### config.mk
export PLATFORM = asap7
export DESIGN_NAME = text_console_ctrl
export DESIGN_NICKNAME = d
export VERILOG_FILES = /design/src/rtl/text_console_ctrl.sv
export SDC_FILE = /design/constraint.sdc
export NUM_CORES = 1
export LEC_CHECK = 0
export BUFFER_PORTS_ARGS = -buffer_cell BUFx3_ASAP7_75t_R
export CORE_MARGIN = 0.75
export CORE_UTILIZATION = 55
export CORNER = BC
export CTS_CLUSTER_DIAMETER = 50
export CTS_CLUSTER_SIZE = 8
export DETAILED_ROUTE_END_ITERATION = 10
export PLACE_DENSITY = 0.85
export RECOVER_POWER = 25
export SLEW_MARGIN = 20
export SYNTH_ARGS = -nofsm -noshare
export SYNTH_HDL_FRONTEND = slang
export SYNTH_SLANG_ARGS = --single-unit
### constraint.sdc
# times in ps, capacitances in fF
create_clock -name clk -period 330 [get_ports clk]
set_clock_uncertainty 20 [all_clocks]
set_input_delay 99 -clock clk [delete_from_list [all_inputs] [get_ports clk]]
set_output_delay 99 -clock clk [all_outputs]
set_load 1 [all_outputs]
### src/rtl/text_console_ctrl.sv
// text_console_ctrl
//   Turns a stream of character/control commands into single-cell writes on the
//   character-cell display buffer. It keeps a text cursor and performs row
//   clears and full-screen clears.
//
// Ports
//   clk, rst            : clock, synchronous active-high reset
//   in_valid/in_ready   : command handshake (accept = in_valid & in_ready)
//   in_cmd              : 0 PRINT, 1 NEWLINE, 2 BACKSPACE, 3 CLEAR
//   in_data             : character code for PRINT
//   w_h_addr/w_v_addr   : registered buffer column/row address
//   w_data, w_en        : registered buffer write data and strobe
//   cur_x, cur_y        : cursor position
//   busy                : high while a row clear or screen clear is running
module text_console_ctrl #(
  parameter int         COLS  = 80,
  parameter int         ROWS  = 60,
  parameter logic [5:0] BLANK = 6'd0
) (
  input  logic       clk,
  input  logic       rst,
  input  logic       in_valid,
  input  logic [1:0] in_cmd,
  input  logic [5:0] in_data,
  output logic       in_ready,
  output logic [7:0] w_h_addr,
  output logic [7:0] w_v_addr,
  output logic [5:0] w_data,
  output logic       w_en,
  output logic [7:0] cur_x,
  output logic [7:0] cur_y,
  output logic       busy
);

  localparam logic [7:0] COLS_M1 = 8'(COLS - 1);
  localparam logic [7:0] ROWS_M1 = 8'(ROWS - 1);

  localparam logic [1:0] CMD_PRINT     = 2'd0;
  localparam logic [1:0] CMD_NEWLINE   = 2'd1;
  localparam logic [1:0] CMD_BACKSPACE = 2'd2;
  localparam logic [1:0] CMD_CLEAR     = 2'd3;

  typedef enum logic [1:0] {
    ST_CLEAR  = 2'd0,
    ST_ROWCLR = 2'd1,
    ST_IDLE   = 2'd2
  } state_t;

  state_t     state_reg, state_next;
  logic [7:0] sx_reg, sx_next;      // sweep column (screen clear and row clear)
  logic [7:0] sy_reg, sy_next;      // sweep row (screen clear only)
  logic [7:0] cx_reg, cx_next;
  logic [7:0] cy_reg, cy_next;
  logic [7:0] wh_reg, wh_next;
  logic [7:0] wv_reg, wv_next;
  logic [5:0] wd_reg, wd_next;
  logic       wen_reg, wen_next;

  logic       accept;
  logic       sweep_row_end;
  logic       sweep_last;
  logic       cur_row_end;
  logic [7:0] cy_inc;

  assign accept        = in_valid && (state_reg == ST_IDLE);
  assign sweep_row_end = (sx_reg == COLS_M1);
  assign sweep_last    = sweep_row_end && (sy_reg == ROWS_M1);
  assign cur_row_end   = (cx_reg == COLS_M1);
  // Next row with explicit wrap; the bottom row is followed by row 0.
  assign cy_inc        = (cy_reg == ROWS_M1) ? 8'd0 : cy_reg + 8'd1;

  // State and datapath register
  always_ff @(posedge clk) begin
    if (rst) begin
      state_reg <= ST_CLEAR;
      sx_reg    <= 8'd0;
      sy_reg    <= 8'd0;
      cx_reg    <= 8'd0;
      cy_reg    <= 8'd0;
      wh_reg    <= 8'd0;
      wv_reg    <= 8'd0;
      wd_reg    <= 6'd0;
      wen_reg   <= 1'b0;
    end else begin
      state_reg <= state_next;
      sx_reg    <= sx_next;
      sy_reg    <= sy_next;
      cx_reg    <= cx_next;
      cy_reg    <= cy_next;
      wh_reg    <= wh_next;
      wv_reg    <= wv_next;
      wd_reg    <= wd_next;
      wen_reg   <= wen_next;
    end
  end

  // Next-state logic. Leaving a clear happens on the same edge that registers
  // its final write, so in_ready is already high during that write.
  always_comb begin
    state_next = state_reg;
    case (state_reg)
      ST_CLEAR:  if (sweep_last)    state_next = ST_IDLE;
      ST_ROWCLR: if (sweep_row_end) state_next = ST_IDLE;
      ST_IDLE: begin
        if (accept) begin
          case (in_cmd)
            CMD_PRINT:   if (cur_row_end) state_next = ST_ROWCLR;
            CMD_NEWLINE: state_next = ST_ROWCLR;
            CMD_CLEAR:   state_next = ST_CLEAR;
            default:     state_next = ST_IDLE;
          endcase
        end
      end
      default: state_next = ST_CLEAR;
    endcase
  end

  // Write-port and cursor next values
  always_comb begin
    sx_next  = sx_reg;
    sy_next  = sy_reg;
    cx_next  = cx_reg;
    cy_next  = cy_reg;
    wh_next  = wh_reg;
    wv_next  = wv_reg;
    wd_next  = wd_reg;
    wen_next = 1'b0;
    case (state_reg)
      ST_CLEAR: begin
        wen_next = 1'b1;
        wh_next  = sx_reg;
        wv_next  = sy_reg;
        wd_next  = BLANK;
        if (sweep_row_end) begin
          sx_next = 8'd0;
          sy_next = (sy_reg == ROWS_M1) ? 8'd0 : sy_reg + 8'd1;
        end else begin
          sx_next = sx_reg + 8'd1;
        end
      end
      ST_ROWCLR: begin
        wen_next = 1'b1;
        wh_next  = sx_reg;
        wv_next  = cy_reg;
        wd_next  = BLANK;
        sx_next  = sweep_row_end ? 8'd0 : sx_reg + 8'd1;
      end
      ST_IDLE: begin
        if (accept) begin
          case (in_cmd)
            CMD_PRINT: begin
              wen_next = 1'b1;
              wh_next  = cx_reg;
              wv_next  = cy_reg;
              wd_next  = in_data;
              if (cur_row_end) begin
                cx_next = 8'd0;
                cy_next = cy_inc;
                sx_next = 8'd0;
              end else begin
                cx_next = cx_reg + 8'd1;
              end
            end
            CMD_NEWLINE: begin
              cx_next = 8'd0;
              cy_next = cy_inc;
              sx_next = 8'd0;
            end
            CMD_BACKSPACE: begin
              if (cx_reg != 8'd0) begin
                cx_next  = cx_reg - 8'd1;
                wen_next = 1'b1;
                wh_next  = cx_reg - 8'd1;
                wv_next  = cy_reg;
                wd_next  = BLANK;
              end else if (cy_reg != 8'd0) begin
                cx_next  = COLS_M1;
                cy_next  = cy_reg - 8'd1;
                wen_next = 1'b1;
                wh_next  = COLS_M1;
                wv_next  = cy_reg - 8'd1;
                wd_next  = BLANK;
              end
            end
            default: begin // CMD_CLEAR: cursor homes, sweep restarts
              cx_next = 8'd0;
              cy_next = 8'd0;
              sx_next = 8'd0;
              sy_next = 8'd0;
            end
          endcase
        end
      end
      default: ;
    endcase
  end

  assign in_ready = (state_reg == ST_IDLE);
  assign busy     = (state_reg != ST_IDLE);
  assign w_h_addr = wh_reg;
  assign w_v_addr = wv_reg;
  assign w_data   = wd_reg;
  assign w_en     = wen_reg;
  assign cur_x    = cx_reg;
  assign cur_y    = cy_reg;

endmodule

==> results_dict.tcl <==
set metrics [dict create \
    cts_hold_buf 0 \
    synth_cells 476 \
    async_flop_share 0 \
    synth_top_flop_cell "DFFHQNx1" \
    ios 52 \
    finalPower_w 0.000492 \
    leakage_nw 45.8 \
    grt_max_degree 23 \
    num-fill-cells 568 \
    cts.sinks 57 \
    syn_area_sq_um 58.3 \
    fin_crit_ps 305 \
    crit_path_end_kind "primary output" \
    drtPass1Iterations 4 \
    dpl.hpwl_um 903 \
    power.density_nw_per_um2 7660 \
    synth.area.top_cells "DFFHQNx1 (29%), OA21x2 (6.0%), AND2x2 (5.6%), OA211x2 (4.4%), AND3x1 (4.1%)" \
    grt_pass1_wl_um 1940 \
    yosysSeqAreaShare 0.285 \
    root_buffer "BUFx2" \
    finalWirelength_um 1210 \
    gp_congestion 0.600 \
    switching_share 0.252 \
    hold_viol 0 \
    wl_m4_um 127 \
    fin_tns_setup_ps 0 \
    die_area_sq_um 139 \
    multi_input_area_sq_um 35.7 \
    vias 4482 \
    cts-htree-levels 3 \
    clk_pin_slew_ps 22 \
    die_w_um 11.8 \
    worst_pin_slew_ps 71.4 \
    grt_usage 0.109 \
    cts_resized 0 \
    synth_top_area_cell "DFFHQNx1" \
    cts_tree "built" \
    std_cell_rows 37 \
    grt_pass1_vias 4172 \
    path_class "reg2out" \
    drv_cap 0 \
    setup_violations 0 \
    core_area_sq_um 102 \
    hold_start "w_h_addr[1]" \
    p_int_w 0.000368 \
    dr_wl_m3_um 615 \
    final.period_utilization 0.926 \
    peakVddDrop_v 0.00320 \
    combPwrFrac 0.088 \
    cp.required_ps 211 \
    antenna_left 0 \
    rr_startpoint "sx_reg[0]" \
    insertion_delay_ps 46 \
    ys_warn_count 1 \
    die_h_um 11.8 \
    yosysTopAreaCellShare 0.285 \
    pwr-share-clk 0.378 \
    drive_gt1_frac 0.443 \
    gr-total-overflow 0 \
    wl_m2_um 425 \
    start_util 0.568 \
    reg2reg_depth 6 \
    cts_made_buffers 9 \
    clockBufferDepth 2 \
    fmaxAchievable_mhz 3270 \
    p_switching_w 0.000124 \
    vias_per_cell 7.49 \
    port_buffers 51 \
    drt_iter0_drc 91 \
    top_layer_used "M5" \
    ff2ff_setup_slack_ps 59 \
    whs_ps 20.3 \
    synth_nets 487 \
    hold_end "w_h_addr[1]" \
    hold_depth 1 \
    critPathLaunchType "flip-flop" \
    rsz0062_at_grt "false" \
    routedWlPerCell_um 2.03 \
    n_antenna_cell 0 \
    r2r_end "sy_reg[3]" \
    power_frac_seq 0.534 \
    cp_max_fo 13 \
    cp_data_arrival_time_ps 186 \
    relSlewSlack 0.777 \
    finish.net_count 530 \
    yosysUniqueCellTypes 44 \
    drc_errors 0 \
    status "finished, final reports clean" \
    area_delta_synth_final_pct 10.3 \
    holdCritPathClass "reg2reg" \
    postCtsSetupBuffers 0 \
    regArea_sq_um 16.6 \
    drv_slew 0 \
    synth_seq_cells 57 \
    synth.avg_cell_area_sq_um 0.122 \
]
==> routing by layer <==
| metal | vias to the layer above | GRT usage |
|---|---|---|
| M1 | 1756 | - |
| M2 | 2345 | 0.237 |
| M3 | 324 | 0.228 |
| M4 | 57 | 0.0314 |
| M5 | 0 | 0.0329 |
| M6 | 0 | 0 |
| M7 | - | 0 |
==> final cells by class <==
type / instances / area share
clock buffers: 15 / 0.0216
inverters: 58 / 0.0409
clock inverters: 1 / 0.00113
well taps: 74 / 0.0336
multi-input cells: 325 / 0.555
repair buffers: 68 / 0.0890
flip-flops and latches: 57 / 0.259
==> worst max-delay path by stage <==
| stage | from | to | cells past startpoint |
|---|---|---|---|
| 2_1_floorplan | in_cmd[0] | w_data[0] | 8 |
| 3_3_place_gp | in_valid | w_v_addr[3] | 7 |
| 3_5_place_dp | in_valid | w_v_addr[3] | 7 |
| 4_1_cts | state_reg[1] | busy | 4 |
| 5_1_grt | state_reg[1] | busy | 4 |
| 6_report | state_reg[1] | busy | 4 |
==> through the flow <==
| step | setup WS (ps) | area [sq um] | util | instances |
|---|---|---|---|---|
| floorplan | 42.3 | 58.3 | - | 476 |
| global placement | 19.5 | 63.0 | 0.615 | 582 |
| detailed placement | 18.0 | 63.0 | 0.615 | 582 |
| CTS | 25.9 | 64.5 | 0.629 | 598 |
| global route | 18.0 | 64.2 | 0.627 | 598 |
| finish | 24.5 | 64.2 | 0.627 | 598 |
==> worst max-delay path, cell delays in order (launching register included) <==
cell,delay [ps]
DFFHQNx1,65
INVx1,15
AND2x2,26
INVx4,14
BUFx3,16
==> power groups by stage <==
stage	logic (W)	clock network (W)	registers, W
after global routing	0.0000452	0.000195	0.000263
after global placement	0.0000431	0	0.000273
after detailed placement	0.0000435	0	0.000273
after floorplan	0.0000362	0	0.000273
after CTS	0.0000437	0.000186	0.000263
final	0.0000434	0.000186	0.000263
==> synthesized netlist by cell type (all sizes together) (11+ instances only) <==
master  count
AO21       25
OA211      22
DFFHQN     57
AND2       43
OR3        19
XNOR2      15
INV        58
NOR2       11
AND3       28
AOI21      14
NAND2      24
OR4        13
OA21       34
BUF        36
==> cell usage in the layout, fill, tap and decap left out, drive strengths merged, types with 15 or more instances in the layout <==
| cell type | instances |
|---|---|
| INV | 59 |
| AND2 | 43 |
| AND3 | 28 |
| OA21 | 34 |
| NAND2 | 24 |
| DFFHQN | 57 |
| BUF | 83 |
| OA211 | 22 |
| AO21 | 25 |
| OR3 | 19 |
| XNOR2 | 15 |
==> logic make-up after synthesis <==
group,count (synthesis),share of synthesized area
buf+inv,94,0.103
flops,57,0.285
compound gates,142,0.291
xor+xnor,18,0.0498
simple gates,165,0.271
Power figures use the tool's default switching activity.
